**config.mk**
```make
export PLATFORM = asap7
export DESIGN_NAME = hazard_stall_unit_flat
export DESIGN_NICKNAME = d
export VERILOG_FILES = /design/src/rtl/hazard_stall_unit_pkg.sv /design/src/rtl/hazard_stall_unit_if.sv /design/src/rtl/hazard_stall_unit_md_busy_counter.sv /design/src/rtl/hazard_stall_unit.sv /design/src/flat_wrapper.sv
export SDC_FILE = /design/constraint.sdc
export NUM_CORES = 1
export LEC_CHECK = 0
export ABC_AREA = 1
export BUFFER_PORTS_ARGS = -buffer_cell BUFx2_ASAP7_75t_R
export CAP_MARGIN = 10
export CORE_MARGIN = 1
export CORE_UTILIZATION = 56
export CORNER = TC
export CTS_CLUSTER_DIAMETER = 8
export CTS_CLUSTER_SIZE = 12
export DETAILED_ROUTE_END_ITERATION = 10
export PLACE_DENSITY = 0.83
export SLEW_MARGIN = 20
export SYNTH_ARGS = -nofsm -noshare
export SYNTH_HDL_FRONTEND = slang
export SYNTH_SLANG_ARGS = --single-unit
```
**constraint.sdc**
```tcl
# times in ps, capacitances in fF
create_clock -name clk -period 272 [get_ports clk]
set_input_delay 54.4 -clock clk [delete_from_list [all_inputs] [get_ports clk]]
set_output_delay 54.4 -clock clk [all_outputs]
set_load 0.5 [all_outputs]
```
**src/rtl/hazard_stall_unit_pkg.sv**
```systemverilog
// Shared hazard-unit definitions, also imported by the instruction decoder.
// Contents:
//   - Tuse / Tnew encodings (2-bit; TUSE_NONE marks an unused source)
//   - forward-select constants FWD_RF / FWD_E / FWD_M / FWD_W
//   - the register-zero index
//   - shadow_t: the (A3, Tnew) pair tracked per pipeline stage
//   - dec_tnew(): saturating decrement applied as a result moves down a stage
package hazard_stall_unit_pkg;

  typedef logic [4:0] reg_idx_t;
  typedef logic [1:0] tuse_t;
  typedef logic [1:0] tnew_t;
  typedef logic [1:0] fwd_sel_t;

  localparam tuse_t TUSE_0    = 2'd0;
  localparam tuse_t TUSE_1    = 2'd1;
  localparam tuse_t TUSE_2    = 2'd2;
  localparam tuse_t TUSE_NONE = 2'd3;

  localparam tnew_t TNEW_0 = 2'd0;
  localparam tnew_t TNEW_1 = 2'd1;
  localparam tnew_t TNEW_2 = 2'd2;
  localparam tnew_t TNEW_3 = 2'd3;

  localparam fwd_sel_t FWD_RF = 2'd0;
  localparam fwd_sel_t FWD_E  = 2'd1;
  localparam fwd_sel_t FWD_M  = 2'd2;
  localparam fwd_sel_t FWD_W  = 2'd3;

  localparam reg_idx_t REG_ZERO = 5'd0;

  localparam int unsigned MD_CNT_W = 4;

  typedef struct packed {
    reg_idx_t a3;
    tnew_t    tnew;
  } shadow_t;

  // Saturating decrement: a result that is already available stays available.
  function automatic tnew_t dec_tnew(input tnew_t x);
    return (x == TNEW_0) ? TNEW_0 : x - 2'd1;
  endfunction

endpackage

```
**src/rtl/hazard_stall_unit_if.sv**
```systemverilog
// Bundle between the decoder/datapath side (master) and the hazard unit (slave).
//   master drives: flush, D_rs, D_rt, D_Tuse_rs, D_Tuse_rt, D_Tnew, D_A3,
//                  D_isMD, md_start, md_is_div
//   slave drives:  stall, md_busy, fwd_rs, fwd_rt
interface hazard_stall_unit_if;
  import hazard_stall_unit_pkg::*;

  logic     flush;
  reg_idx_t D_rs;
  reg_idx_t D_rt;
  tuse_t    D_Tuse_rs;
  tuse_t    D_Tuse_rt;
  tnew_t    D_Tnew;
  reg_idx_t D_A3;
  logic     D_isMD;
  logic     md_start;
  logic     md_is_div;
  logic     stall;
  logic     md_busy;
  fwd_sel_t fwd_rs;
  fwd_sel_t fwd_rt;

  modport master (
    output flush, D_rs, D_rt, D_Tuse_rs, D_Tuse_rt, D_Tnew, D_A3, D_isMD,
           md_start, md_is_div,
    input  stall, md_busy, fwd_rs, fwd_rt
  );

  modport slave (
    input  flush, D_rs, D_rt, D_Tuse_rs, D_Tuse_rt, D_Tnew, D_A3, D_isMD,
           md_start, md_is_div,
    output stall, md_busy, fwd_rs, fwd_rt
  );

endinterface

```
**src/rtl/hazard_stall_unit_md_busy_counter.sv**
```systemverilog
// Mult/div busy counter.
// Ports:
//   clk       in  rising-edge clock
//   reset     in  synchronous, active-low reset
//   md_start  in  one-cycle pulse: a mult/div is in E this cycle
//   md_is_div in  qualifies md_start (1 = div/divu, 0 = mult/multu)
//   md_busy   out counter is nonzero
// The counter is deliberately not cleared by a pipeline flush: the operation
// has already been issued to the multiplier and will run to completion.
module md_busy_counter
  import hazard_stall_unit_pkg::*;
#(
  parameter int unsigned MULT_CYCLES = 5,
  parameter int unsigned DIV_CYCLES  = 10
) (
  input  logic clk,
  input  logic reset,
  input  logic md_start,
  input  logic md_is_div,
  output logic md_busy
);

  localparam logic [MD_CNT_W-1:0] MULT_LOAD = MD_CNT_W'(MULT_CYCLES);
  localparam logic [MD_CNT_W-1:0] DIV_LOAD  = MD_CNT_W'(DIV_CYCLES);

  logic [MD_CNT_W-1:0] cnt_q;
  logic [MD_CNT_W-1:0] cnt_d;

  always_comb begin
    cnt_d = cnt_q;
    if (md_start) begin
      cnt_d = md_is_div ? DIV_LOAD : MULT_LOAD;
    end else if (cnt_q != '0) begin
      cnt_d = cnt_q - 1'b1;
    end
  end

  always_ff @(posedge clk) begin
    if (!reset) begin
      cnt_q <= '0;
    end else begin
      cnt_q <= cnt_d;
    end
  end

  assign md_busy = (cnt_q != '0);

  // A new mult/div while one is still running would silently restart the count.
  md_start_while_busy: assert property (
    @(posedge clk) disable iff (!reset) !(md_start && md_busy)
  );

endmodule

```
**src/rtl/hazard_stall_unit.sv**
```systemverilog
// D-stage stall and forward-select generation.
// Tracks a shadow copy of (A3, Tnew) for the E, M and W stages and compares
// it against the Tuse/rs/rt of the instruction currently in D.
// Ports:
//   clk    in  rising-edge clock
//   reset  in  synchronous, active-low reset
//   bus    slave side of hazard_stall_unit_if (D-stage decode info, flush,
//          md_start/md_is_div in; stall, md_busy, fwd_rs, fwd_rt out)
module hazard_stall_unit
  import hazard_stall_unit_pkg::*;
#(
  parameter int unsigned MULT_CYCLES = 5,
  parameter int unsigned DIV_CYCLES  = 10
) (
  input  logic                 clk,
  input  logic                 reset,
  hazard_stall_unit_if.slave   bus
);

  shadow_t  e_q, m_q, w_q;
  shadow_t  e_d, m_d, w_d;
  logic     md_busy;
  logic     stall_c;

  md_busy_counter #(
    .MULT_CYCLES (MULT_CYCLES),
    .DIV_CYCLES  (DIV_CYCLES)
  ) u_md_busy_counter (
    .clk       (clk),
    .reset     (reset),
    .md_start  (bus.md_start),
    .md_is_div (bus.md_is_div),
    .md_busy   (md_busy)
  );

  // The source is needed (tuse) before the producer at this stage has it (tnew).
  function automatic logic raw_hazard(input reg_idx_t src, input tuse_t tuse,
                                      input shadow_t st);
    return (src != REG_ZERO) && (src == st.a3) && (tuse < st.tnew);
  endfunction

  // Youngest stage whose result is already available wins.
  function automatic fwd_sel_t fwd_pick(input reg_idx_t src, input shadow_t e,
                                        input shadow_t m, input shadow_t w);
    if (src == REG_ZERO)                        return FWD_RF;
    if ((src == e.a3) && (e.tnew == TNEW_0))    return FWD_E;
    if ((src == m.a3) && (m.tnew == TNEW_0))    return FWD_M;
    if ((src == w.a3) && (w.tnew == TNEW_0))    return FWD_W;
    return FWD_RF;
  endfunction

  always_comb begin
    stall_c = raw_hazard(bus.D_rs, bus.D_Tuse_rs, e_q) ||
              raw_hazard(bus.D_rs, bus.D_Tuse_rs, m_q) ||
              raw_hazard(bus.D_rt, bus.D_Tuse_rt, e_q) ||
              raw_hazard(bus.D_rt, bus.D_Tuse_rt, m_q) ||
              (bus.D_isMD && (md_busy || bus.md_start));
  end

  always_comb begin
    e_d = '0;
    m_d = '0;
    w_d = '0;
    // On stall the instruction stays in D and a bubble enters E.
    if (!stall_c) begin
      e_d.a3   = bus.D_A3;
      e_d.tnew = dec_tnew(bus.D_Tnew);
    end
    m_d.a3   = e_q.a3;
    m_d.tnew = dec_tnew(e_q.tnew);
    w_d.a3   = m_q.a3;
    w_d.tnew = dec_tnew(m_q.tnew);
  end

  always_ff @(posedge clk) begin
    if (!reset || bus.flush) begin
      e_q <= '0;
      m_q <= '0;
      w_q <= '0;
    end else begin
      e_q <= e_d;
      m_q <= m_d;
      w_q <= w_d;
    end
  end

  assign bus.stall   = stall_c;
  assign bus.md_busy = md_busy;
  assign bus.fwd_rs  = fwd_pick(bus.D_rs, e_q, m_q, w_q);
  assign bus.fwd_rt  = fwd_pick(bus.D_rt, e_q, m_q, w_q);

endmodule
```
**src/flat_wrapper.sv**
```systemverilog
// flat-port wrapper written by rule: the top's interface ports become plain ports
module hazard_stall_unit_flat import hazard_stall_unit_pkg::*;
#(
  parameter int unsigned MULT_CYCLES = 5,
  parameter int unsigned DIV_CYCLES  = 10
)
  (clk, reset, bus_flush, bus_D_rs, bus_D_rt, bus_D_Tuse_rs, bus_D_Tuse_rt, bus_D_Tnew, bus_D_A3, bus_D_isMD, bus_md_start, bus_md_is_div, bus_stall, bus_md_busy, bus_fwd_rs, bus_fwd_rt);
  hazard_stall_unit_if bus_i ();
  input  logic clk;
  input  logic reset;
  input wire logic [$bits(bus_i.flush)-1:0] bus_flush;
  input wire logic [$bits(bus_i.D_rs)-1:0] bus_D_rs;
  input wire logic [$bits(bus_i.D_rt)-1:0] bus_D_rt;
  input wire logic [$bits(bus_i.D_Tuse_rs)-1:0] bus_D_Tuse_rs;
  input wire logic [$bits(bus_i.D_Tuse_rt)-1:0] bus_D_Tuse_rt;
  input wire logic [$bits(bus_i.D_Tnew)-1:0] bus_D_Tnew;
  input wire logic [$bits(bus_i.D_A3)-1:0] bus_D_A3;
  input wire logic [$bits(bus_i.D_isMD)-1:0] bus_D_isMD;
  input wire logic [$bits(bus_i.md_start)-1:0] bus_md_start;
  input wire logic [$bits(bus_i.md_is_div)-1:0] bus_md_is_div;
  output wire logic [$bits(bus_i.stall)-1:0] bus_stall;
  output wire logic [$bits(bus_i.md_busy)-1:0] bus_md_busy;
  output wire logic [$bits(bus_i.fwd_rs)-1:0] bus_fwd_rs;
  output wire logic [$bits(bus_i.fwd_rt)-1:0] bus_fwd_rt;
  assign bus_i.flush = bus_flush;
  assign bus_i.D_rs = bus_D_rs;
  assign bus_i.D_rt = bus_D_rt;
  assign bus_i.D_Tuse_rs = bus_D_Tuse_rs;
  assign bus_i.D_Tuse_rt = bus_D_Tuse_rt;
  assign bus_i.D_Tnew = bus_D_Tnew;
  assign bus_i.D_A3 = bus_D_A3;
  assign bus_i.D_isMD = bus_D_isMD;
  assign bus_i.md_start = bus_md_start;
  assign bus_i.md_is_div = bus_md_is_div;
  assign bus_stall = bus_i.stall;
  assign bus_md_busy = bus_i.md_busy;
  assign bus_fwd_rs = bus_i.fwd_rs;
  assign bus_fwd_rt = bus_i.fwd_rt;
  hazard_stall_unit #(.MULT_CYCLES(MULT_CYCLES), .DIV_CYCLES(DIV_CYCLES)) u_core (.clk(clk), .reset(reset), .bus(bus_i));
endmodule
```
After elaboration in Yosys (flattened, before gate mapping)
Cells that the tools add are included.
{"block": "op_classes", "n_mux": 39, "add_sub_neg": 4, "eq_ne": 6, "order_cmp": 4, "reduce_logical": 36}
{"operator": "two-way mux 2 bit", "count": 16}
{"operator": "equality test 5 bit", "count": 6}
{"operator": "two-way mux 1 bit", "count": 20}
{"operator": "logical AND 1 bit", "count": 15}
{"operator": "two-way mux 4 bit", "count": 3}
{"operator": "zero test 5 bit", "count": 2}
{"operator": "nonzero test 5 bit", "count": 2}
{"operator": "zero test 2 bit", "count": 4}
{"operator": "< comparator 2 bit", "count": 4}
{"operator": "logical OR 1 bit", "count": 6}
{"operator": "OR reduction 2 bit", "count": 3}
{"operator": "subtractor 2 x 1 -> 2 bit, second input constant", "count": 3}
{"operator": "nonzero test 4 bit", "count": 1}
{"operator": "subtractor 4 x 1 -> 4 bit, second input constant", "count": 1}
{"operator": "OR reduction 3 bit", "count": 1}
{"operator": "nonzero test 2 bit", "count": 1}
{"operator": "zero test 1 bit", "count": 1}
{"block": "totals", "word_cells": 96, "regBits": 25, "inputBits": 27}

Longest topological paths before layout
Gate-level depths: netlist (run 1).
{"block": "logic_depth", "depth_word": 13, "ltp_mapped": 7}

By module
From an unflattened synthesis (run 1), not the netlist that was laid out.
{"block": "unflattened", "cells_unflattened": 171, "hier_area_um2": 23.722}
{"module": "hazard_stall_unit", "area_each_um2": 20.062, "cells_each": 144, "instances": 1}
{"module": "md_busy_counter", "area_each_um2": 3.660, "cells_each": 27, "instances": 1}

Least setup slack after synthesis (run 1)
Ideal clock, no wire load.
{"block": "synth_path", "path_type": "flip-flop to output port", "start": "register u_core.m_q[2] (netlist bit)", "end": "output port bus_fwd_rt[0]", "n_path_buf": 0, "path_stages_with_launch": 6, "arrival_ps": 192.0, "required_time_ps": 217.6, "slack_ps": 25.6, "cell_sequence": "DFFHQNx1 XOR2x2 OAI21x1 OR4x1 NAND3x1 AOI21x1"}
{"block": "synth_between", "elab_chain_cells": 8, "elab_cells_between_ends": 11, "cone_classes": "1 x eq/ne; 9 x mux; 1 x reduce/logical"}
{"element": "start, declared", "line_no": "hazard_stall_unit.sv:20", "text": "shadow_t e_q, m_q, w_q;"}
{"element": "start signal, assigned", "line_no": "hazard_stall_unit.sv:82", "text": "m_q <= m_d;"}
{"element": "equality test 5 bit *", "line_no": "hazard_stall_unit.sv:47", "text": "if ((src == m.a3) && (m.tnew == TNEW_0)) return FWD_M;"}
{"element": "logical AND 1 bit *", "line_no": "hazard_stall_unit.sv:47"}
{"element": "two-way mux 2 bit or two-way mux 1 bit (tied branches)", "line_no": "hazard_stall_unit.sv:47"}
{"element": "two-way mux 2 bit or two-way mux 1 bit (tied branches)", "line_no": "hazard_stall_unit.sv:48, hazard_stall_unit.sv:47"}
{"element": "two-way mux 2 bit or two-way mux 1 bit (tied branches)", "line_no": "hazard_stall_unit.sv:49, hazard_stall_unit.sv:46"}
{"element": "two-way mux 2 bit *", "line_no": "hazard_stall_unit.sv:48", "text": "if ((src == w.a3) && (w.tnew == TNEW_0)) return FWD_W;"}
{"element": "two-way mux 2 bit *", "line_no": "hazard_stall_unit.sv:47"}
{"element": "two-way mux 2 bit *", "line_no": "hazard_stall_unit.sv:46", "text": "if ((src == e.a3) && (e.tnew == TNEW_0)) return FWD_E;"}
{"element": "end, declared", "line_no": "flat_wrapper.sv:24", "text": "output wire logic [$bits(bus_i.fwd_rt)-1:0] bus_fwd_rt;"}
Every way passes the cells marked *; elsewhere a longest branch is shown, timed or not. The select of a mux whose other input is x is not followed.

Final worst setup path (run 1)
Ends and elaborated chain as after synthesis.

==> impl_metrics.yaml, run 1 <==
outcome:
  outcome: "complete, but fails checks"
  violations: "negative setup slack"
final_layout:
  stdcell_count: 265
  fillers: 192
  finalCoreUtilization_pct: 72.40
  fin_area_um2: 28.65
  num-nets-final: 247
  area_growth_pct: 24.37
  antenna_cells: 0
  layout-drive-gt1-share_pct: 44.75
hold_path:
  hold_depth: 2
  hp-start: "bus_D_Tnew[0]"
  min_to: "u_core.e_q[0]$_SDFF_PP0_"
  hold_class: "in -> reg"
clocking:
  cts_sinks: 25
  htreeDepth: 1
  ctsHoldBuffers: 0
  cts_buffers: 3
  cts.root.buffer_cell: "BUFx2"
  tritoncts: "built"
  clkTransAtPathRegs_ps: 41
  clock_path_buffers: 2
  clock_latency_ps: 49
grt:
  grtUsageTotal_pct: 7.604
  grt_pass1_vias: 1530
  grt-ovfl-total: 0
  grt_pass1_wl_um: 661
  grt_start_max_net_pins: 15
sta:
  fin_crit_sh_pct: 120.9
  final_hold_viol_count: 0
  rsz0062_at_grt: "yes"
  min_period_ps: 328.9
  clock.fmax_mhz: 3040
  worst_slew_pin_slew_ps: 59.72
  setup_viol: 5
  slew-limit-headroom_pct: 81.34
  fin_ws_ps: -56.91
  drv_slew: 0
  skew_ps: 4.167
  totalNegativeSetupSlack_ps: -262.0
power:
  pwr_density_cell_mw_per_mm2: 8145
  power_frac_seq_pct: 49.2
  p_leak_nw: 23.14
  switching_share_pct: 27.01
  ir_drop_v: 0.003618
  combPwrFrac_pct: 25.7
  clkPwrFrac_pct: 25.1
  switching_power_w: 0.00006303
  power_w: 0.0002334
  intPower_w: 0.0001703
synthesis:
  synthCells: 169
  synth_seq_cells: 25
  syn-cell-area_um2: 23.04
  synth.net_count: 196
  postSynthAreaPerCell_um2: 0.1363
  synth_top_flop_cell: "DFFHQNx1"
  ys_seq_area_share_pct: 31.65
  netlist-cell-type-count: 28
  yosys_warnings: 1
  yosysMostFrequentCell: "XOR2x2"
  synth_area_leader_cell: "DFFHQNx1"
  async_flop_share_pct: 0
  ys_top_cells_by_count: "28 x XOR2x2, 25 x DFFHQNx1, 21 x INVx1"
  synth_top_cell_area_share_pct: 31.65
  synth_area_leaders: "DFFHQNx1 32%, XOR2x2 19%, NOR3x1 7.7%"
setup_path:
  worstSetupPathType: "reg -> out"
  path_depth: 6
  critPathLaunchType: "flip-flop"
  critical_path.top_delay_family: "flip-flops"
  worst-path-buf-inv: 1
  cp-end-kind: "output pin"
  crit_fanout: 3
  cpPeakStageDelay_ps: 72
  cp_cell_sequence: "XOR2x2 > OAI21x1 > OR4x1 > NAND3x1 > AOI21x1 > BUFx3"
  crit_required_ps: 218
  r2r-end: "u_core.e_q[6]$_SDFF_PP0_"
  cpMaxStageDelayCell: "DFFHQNx1"
  arrival_ps: 275
  reg2reg_slack_ps: 15
  r2r_start: "u_core.u_md_busy_counter.cnt_q[1]$_SDFFE_PN0P_"
  rr_worst_depth: 7
floorplan:
  dieWidth_um: 8.413
  core_um2: 39.57
  io_pins: 33
  rows: 23
  initial_core_util_pct: 58.22
  dieArea_um2: 70.78
  die_height_um: 8.413
placement:
  gp_congestion: 0.5566
  dpl.cell_count: 257
  dp_hpwl_um: 362.9
  port_buffers: 32
  dpl_cell_area_um2: 27.60
detailed_routing:
  final_antenna_net_count: 0
  wl_um: 410
  firstDrtPassIters: 2
  wl_per_cell_um: 1.547
  vias: 1514
  drc: 0
  avgViaCountPerCell: 5.713
  drt_iter0_drc: 30
job:
  drv_cap: 0
==> what timing repair did <==
action | CTS | global route
resized for setup | 6 | 2
pin swaps | 1 | 0
setup buffers | 2 | 2
endpoints found under the setup margin | 5 | 5
==> worst max path at each step <==
stage,from,to
after floorplan,u_core.m_q[2]$_SDFF_PP0_,bus_fwd_rt[0]
after global placement,bus_D_rt[0],bus_fwd_rt[0]
after detailed placement,bus_D_rt[4],bus_fwd_rt[0]
after CTS,u_core.m_q[2]$_SDFF_PP0_,bus_fwd_rt[0]
after global routing,u_core.m_q[2]$_SDFF_PP0_,bus_fwd_rt[0]
final,u_core.m_q[2]$_SDFF_PP0_,bus_fwd_rt[0]
==> power groups by stage <==
| stage | sequential (W) | combinational (W) | clock [W] |
|---|---|---|---|
| 6_report | 0.000115 | 0.0000599 | 0.0000585 |
| 3_3_place_gp | 0.000120 | 0.0000567 | 0 |
| 5_1_grt | 0.000115 | 0.0000622 | 0.0000619 |
| 4_1_cts | 0.000115 | 0.0000590 | 0.0000596 |
| 3_5_place_dp | 0.000120 | 0.0000581 | 0 |
| 2_1_floorplan | 0.000120 | 0.0000375 | 0 |
==> cell families (layout without fill, tap and decap cells) <==
group | after synthesis | after routing | share of synthesized area, %
simple gates | 74 | 74 | 34.81
compound gates | 16 | 16 | 7.848
fa+ha+maj | 1 | 1 | 0.5696
buf+inv | 24 | 74 | 4.937
flops | 25 | 25 | 31.65
xor+xnor | 29 | 29 | 20.19
==> area by class of cell <==
| type | count | area (µm²) | area share [%] |
|---|---|---|---|
| tap | 46 | 1.341 | 4.682 |
| timing repair buffer | 48 | 3.805 | 13.28 |
| inverter | 22 | 0.9914 | 3.461 |
| multi-input combinational | 120 | 14.80 | 51.65 |
| sequential | 25 | 7.290 | 25.45 |
| clock buffer | 4 | 0.4228 | 1.476 |
==> worst register-to-register path, stage by stage (launching register included) <==
cell and delay [ps]:
DFFHQNx1 70, AND3x2 39, INVx2 10, OR3x1 38, NAND2x1 26, NAND3x2 14
BUFx3 31, NOR3x1 16
==> sequential cells by signal, indices dropped and copies added, names as in the netlist <==
register                        count
u_core.e_q                          7
u_core.u_md_busy_counter.cnt_q      4
u_core.m_q                          7
u_core.w_q                          7
==> routing by layer <==
layer  wire [µm]  global-route usage [%]
M7             0                       0
M4            33                   2.461
M3           210                   16.58
M6             0                       0
M2           151                   15.18
M5            14                   2.583
==> through the flow <==
| stage | hold WS (ps) | setup WS [ps] |
|---|---|---|
| after CTS | 16.72 | -58.58 |
| after global placement | 63.73 | -2.577 |
| after global routing | 15.88 | -68.24 |
| final | 17.82 | -56.91 |
| after floorplan | 54.11 | 25.56 |
| after detailed placement | 64.06 | -5.831 |
==> cell usage in the layout (no fill, tap or decap), drive strengths merged, types with 2 or more instances in the layout <==
master / count
AND2: 5
AND3: 11
AND4: 2
AOI21: 4
BUF: 52
DFFHQN: 25
INV: 22
NAND2: 12
NAND3: 6
NOR2: 19
NOR3: 11
OA21: 2
OAI21: 8
OR3: 4
OR5: 2
XOR2: 28
Note: power is estimated with default switching activity, not from simulation.
==> inputs of run 2 (changes only) <==
--- a/config.mk
+++ b/config.mk
@@ -9,12 +9,12 @@
 export BUFFER_PORTS_ARGS = -buffer_cell BUFx2_ASAP7_75t_R
 export CAP_MARGIN = 10
 export CORE_MARGIN = 1
-export CORE_UTILIZATION = 56
+export CORE_UTILIZATION = 45
 export CORNER = TC
 export CTS_CLUSTER_DIAMETER = 8
 export CTS_CLUSTER_SIZE = 12
 export DETAILED_ROUTE_END_ITERATION = 10
-export PLACE_DENSITY = 0.83
+export PLACE_DENSITY = 0.7
 export SLEW_MARGIN = 20
 export SYNTH_ARGS = -nofsm -noshare
 export SYNTH_HDL_FRONTEND = slang
==> impl_metrics.yaml, run 2 (synthesized netlist as in run 1, its figures left out) <==
outcome:
  outcome: "complete, but fails checks"
  violations: "negative setup slack"
clocking:
  tritoncts: "built"
  ctsHoldBuffers: 0
  cts.root.buffer_cell: "BUFx2"
  clock_path_buffers: 2
  htreeDepth: 1
  cts_sinks: 25
  clkTransAtPathRegs_ps: 44
  clock_latency_ps: 50
  cts_buffers: 3
detailed_routing:
  firstDrtPassIters: 2
  drt_iter0_drc: 36
  avgViaCountPerCell: 5.500
  drc: 0
  wl_um: 388
  vias: 1518
  wl_per_cell_um: 1.406
  final_antenna_net_count: 0
placement:
  dp_hpwl_um: 334.3
  port_buffers: 32
  place_ws_ps: -4.399
  dpl_cell_area_um2: 28.10
  gp_congestion: 0.5327
sta:
  worst_slew_pin_slew_ps: 69.93
  clock.fmax_mhz: 3051
  fin_ws_ps: -55.76
  slew-limit-headroom_pct: 78.15
  rsz0062_at_grt: "yes"
  totalNegativeSetupSlack_ps: -257.8
  drv_slew: 0
  min_period_ps: 327.8
  hold_ws_ps: 16.18
  skew_ps: 4.971
  final_hold_viol_count: 0
  fin_crit_sh_pct: 120.5
  setup_viol: 5
power:
  pwr_density_cell_mw_per_mm2: 8056
  power_w: 0.0002362
  ir_drop_v: 0.001961
  p_leak_nw: 23.97
setup_path:
  crit_fanout: 3
  cpPeakStageDelay_ps: 71
  critPathLaunchType: "flip-flop"
  cp-end-kind: "output pin"
  cpMaxStageDelayCell: "DFFHQNx1"
  r2r_start: "u_core.m_q[5]$_SDFF_PP0_"
  crit_required_ps: 218
  reg2reg_slack_ps: 14
  arrival_ps: 273
  cp_cell_sequence: "XOR2x2 > OAI21x1 > OR4x1 > NAND3x1 > AOI21x1 > BUFx3"
  path_depth: 6
  rr_worst_depth: 8
  worst-path-buf-inv: 1
  worstSetupPathType: "reg -> out"
  critical_path.top_delay_family: "flip-flops"
  r2r-end: "u_core.e_q[1]$_SDFF_PP0_"
floorplan:
  core_um2: 50.04
  initial_core_util_pct: 46.04
  dieArea_um2: 83.80
  die_height_um: 9.154
  dieWidth_um: 9.154
  io_pins: 33
  rows: 26
hold_path:
  hold_depth: 2
  hp-start: "bus_D_Tnew[0]"
  min_to: "u_core.e_q[0]$_SDFF_PP0_"
  hold_class: "in -> reg"
job:
  drv_cap: 0
final_layout:
  largestRegisters: "u_core.e_q: 7 flops, u_core.m_q: 7 flops, u_core.w_q: 7 flops"
  num-nets-final: 252
  fillers: 270
  antenna_cells: 0
  fin_area_um2: 29.32
  layout_common_cells: "30 x BUFx2, 28 x XOR2x2, 25 x BUFx3, 25 x DFFHQNx1, 20 x INVx1"
  layout-drive-gt1-share_pct: 45.98
  area_growth_pct: 27.28
  layout_commonest_cell: "BUFx2"
grt:
  grt_pass1_wl_um: 638
  grt_pass1_vias: 1535
  grt-ovfl-total: 0
  grt_start_max_net_pins: 15
  grtUsageTotal_pct: 5.898
==> run 2: changes by cell type in the layout (fill, tap and decap cells not counted), sizes merged <==
| cell | change |
|---|---|
| BUF | +5 |
==> run 2: cell type report <==
type                    count  area, µm²  share of cell area (%)
well taps                  52      1.516                   5.172
repair buffers             53      4.301                   14.67
inverters                  22     0.9914                   3.381
flip-flops and latches     25      7.290                   24.86
multi-input cells         120      14.80                   50.47
clock buffers               4     0.4228                   1.442
==> run 2: repair_timing <==
action	in CTS	in global routing
setup buffers	5	1
endpoints found under the hold margin	0	0
gates resized for setup	7	1
pin swaps	6	6
endpoints found under the setup margin	5	5
==> run 2: through the flow <==
stage	cells	utilization [%]
6_report	276	58.60
2_1_floorplan	169	-
3_5_place_dp	266	56.15
4_1_cts	275	58.30
3_3_place_gp	266	56.15
5_1_grt	276	58.60
==> run 2: worst max-delay path by stage <==
| stage | startpoint | endpoint |
|---|---|---|
| finish | u_core.m_q[2]$_SDFF_PP0_ | bus_fwd_rt[0] |
| global route | u_core.m_q[5]$_SDFF_PP0_ | bus_fwd_rt[0] |
| CTS | u_core.m_q[2]$_SDFF_PP0_ | bus_fwd_rt[0] |
| detailed placement | bus_D_rt[4] | bus_fwd_rt[0] |
| global placement | bus_D_rt[0] | bus_fwd_rt[0] |
| floorplan | u_core.m_q[2]$_SDFF_PP0_ | bus_fwd_rt[0] |
==> run 2: where the power goes <==
group          internal, W   total, W  switching (W)
Clock            0.0000269  0.0000601      0.0000333
Sequential        0.000112   0.000114     0.00000276
Combinational    0.0000332  0.0000617      0.0000285
==> run 2: per-layer routing <==
metal  GRT usage, %  vias to the layer above  routed length [µm]
M1                -                      656                   -
M2            12.65                      796                 159
M3            11.52                       48                 188
M4            2.107                       18                  23
M5            2.402                        0                  18
M6                0                        0                   0
M7                0                        -                   0
==> inputs of run 3 (changes only) <==
==> constraint.sdc (replaced) <==
# times in ps, capacitances in fF
create_clock -name clk -period 272 [get_ports clk]
set_input_delay 27.2 -clock clk [delete_from_list [all_inputs] [get_ports clk]]
set_output_delay 27.2 -clock clk [all_outputs]
set_load 0.5 [all_outputs]
==> impl_metrics.yaml, run 3 (synthesized netlist as in run 1, its figures left out) <==
detailed_routing:
  avgViaCountPerCell: 5.472
  m3_wirelength_um: 194
  firstDrtPassIters: 2
  wl_per_cell_um: 1.404
  final_antenna_net_count: 0
  wl_m4_um: 24
  wl_um: 396
  drt_iter0_drc: 22
  vias: 1543
  drc: 0
  drt-m2-wl_um: 155
grt:
  grt_start_max_net_pins: 15
  grt_pass1_wl_um: 639
  grt_pass1_vias: 1515
  grtUsageTotal_pct: 5.956
  grt-ovfl-total: 0
final_layout:
  multi_input_area_um2: 14.61
  layout_common_cells: "41 x BUFx2, 28 x XOR2x2, 25 x DFFHQNx1"
  antenna_cells: 0
  layout_commonest_cell: "BUFx2"
  layout.area.seq_um2: 7.290
  fillers: 265
  num-nets-final: 258
  largestRegisters: "u_core.e_q: 7 flops, u_core.m_q: 7 flops, u_core.w_q: 7 flops"
  area_growth_pct: 28.29
  layout-drive-gt1-share_pct: 46.52
sta:
  clock.fmax_mhz: 3313
  final_hold_viol_count: 0
  worst_slew_pin_slew_ps: 81.81
  slew-limit-headroom_pct: 74.43
  totalNegativeSetupSlack_ps: -127.1
  fin_ws_ps: -29.80
  fin_crit_sh_pct: 111.0
  rsz0062_at_grt: "yes"
  min_period_ps: 301.8
  skew_ps: 4.726
  drv_slew: 0
  setup_viol: 5
setup_path:
  crit_path_frequent_cell: "NAND3x1"
  crit_required_ps: 245
  critPathLaunchType: "flip-flop"
  reg2reg_slack_ps: 8
  worstSetupPathType: "reg -> out"
  crit_fanout: 3
  cp_cell_sequence: "XOR2x2 > NAND3x1 > OR4x1 > NAND3x1 > AOI21x1 > BUFx3"
  critical_path.top_delay_family: "simple AND/OR/NAND/NOR gates"
  worst-path-buf-inv: 1
  cpMaxStageDelayCell: "DFFHQNx1"
  cp-end-kind: "output pin"
  cpPeakStageDelay_ps: 71
  arrival_ps: 275
power:
  clkPwrFrac_pct: 25.6
  p_leak_nw: 24.29
  ir_drop_v: 0.002069
  intPower_w: 0.0001730
  power_frac_seq_pct: 47.9
  combPwrFrac_pct: 26.5
  switching_share_pct: 27.42
  pwr_density_cell_mw_per_mm2: 8067
  switching_power_w: 0.00006538
placement:
  gp_congestion: 0.4911
  place_ws_ps: 17.00
  dp_hpwl_um: 326.1
  port_buffers: 32
clocking:
  htreeDepth: 1
  cts_buffers: 3
  cts.root.buffer_cell: "BUFx2"
  clock_latency_ps: 51
  clkTransAtPathRegs_ps: 45
  cts_sinks: 25
  clock_path_buffers: 2
  tritoncts: "built"
outcome:
  outcome: "complete, but fails checks"
  violations: "negative setup slack"
floorplan:
  io_pins: 33
  initial_core_util_pct: 46.04
  core_um2: 50.04
  dieWidth_um: 9.154
  dieArea_um2: 83.80
  rows: 26
  die_height_um: 9.154
job:
  drv_cap: 0
hold_path:
  hold_class: "in -> reg"
[run 3: worst min-delay path: stages]
cell and delay [ps]:
BUFx2 15, BUFx2 17, INVx1 9, NOR3x1 12
[run 3: metrics by stage]
| step | instances | hold WS, ps | power, W | instance area, µm² | util, % |
|---|---|---|---|---|---|
| floorplan | 169 | 26.91 | 0.0001573 | 23.04 | - |
| global placement | 254 | 51.61 | 0.0001749 | 26.99 | 53.93 |
| detailed placement | 254 | 51.42 | 0.0001751 | 26.99 | 53.93 |
| CTS | 280 | 7.667 | 0.0002382 | 29.29 | 58.54 |
| global route | 282 | 6.719 | 0.0002439 | 29.55 | 59.06 |
| finish | 282 | 7.678 | 0.0002384 | 29.55 | 59.06 |
[run 3: path summary, 6_finish.rpt]
check | from | end | cells after the start
worst max-delay path | u_core.m_q[6]$_SDFF_PP0_ | bus_fwd_rt[0] | 6
worst min-delay path | bus_D_A3[3] | u_core.e_q[5]$_SDFF_PP0_ | 4
worst max register to register | u_core.m_q[6]$_SDFF_PP0_ | u_core.e_q[2]$_SDFF_PP0_ | 9
worst min register to register | u_core.e_q[2]$_SDFF_PP0_ | u_core.m_q[2]$_SDFF_PP0_ | 1
[run 3: layout make-up]
type / instances / area share (%)
repair buffers: 59 / 15.98
clock buffers: 4 / 1.431
flip-flops and latches: 25 / 24.67
well taps: 52 / 5.131
inverters: 22 / 3.355
multi-input cells: 120 / 49.43
[run 3: repair_timing]
action	CTS	global route
pin swaps	8	3
cloned	0	0
hold buffers	11	0
endpoints found under the hold margin	13	0
setup buffers	11	3
endpoints found under the setup margin	5	8
resized for setup	6	6
[run 3: routing by layer]
metal	up-vias	GRT usage, %	part of all wire, %
M1	668	-	-
M2	801	12.30	39
M3	56	11.96	49
M4	18	1.868	6.1
M5	0	2.803	5.1
M6	0	0	0
M7	-	0	0
[run 3: power groups by stage]
stage	Sequential, W	Clock, W	Combinational [W]
6_report	0.000114	0.0000610	0.0000631
5_1_grt	0.000115	0.0000638	0.0000656
3_3_place_gp	0.000120	0	0.0000552
2_1_floorplan	0.000120	0	0.0000375
4_1_cts	0.000114	0.0000613	0.0000626
3_5_place_dp	0.000120	0	0.0000554
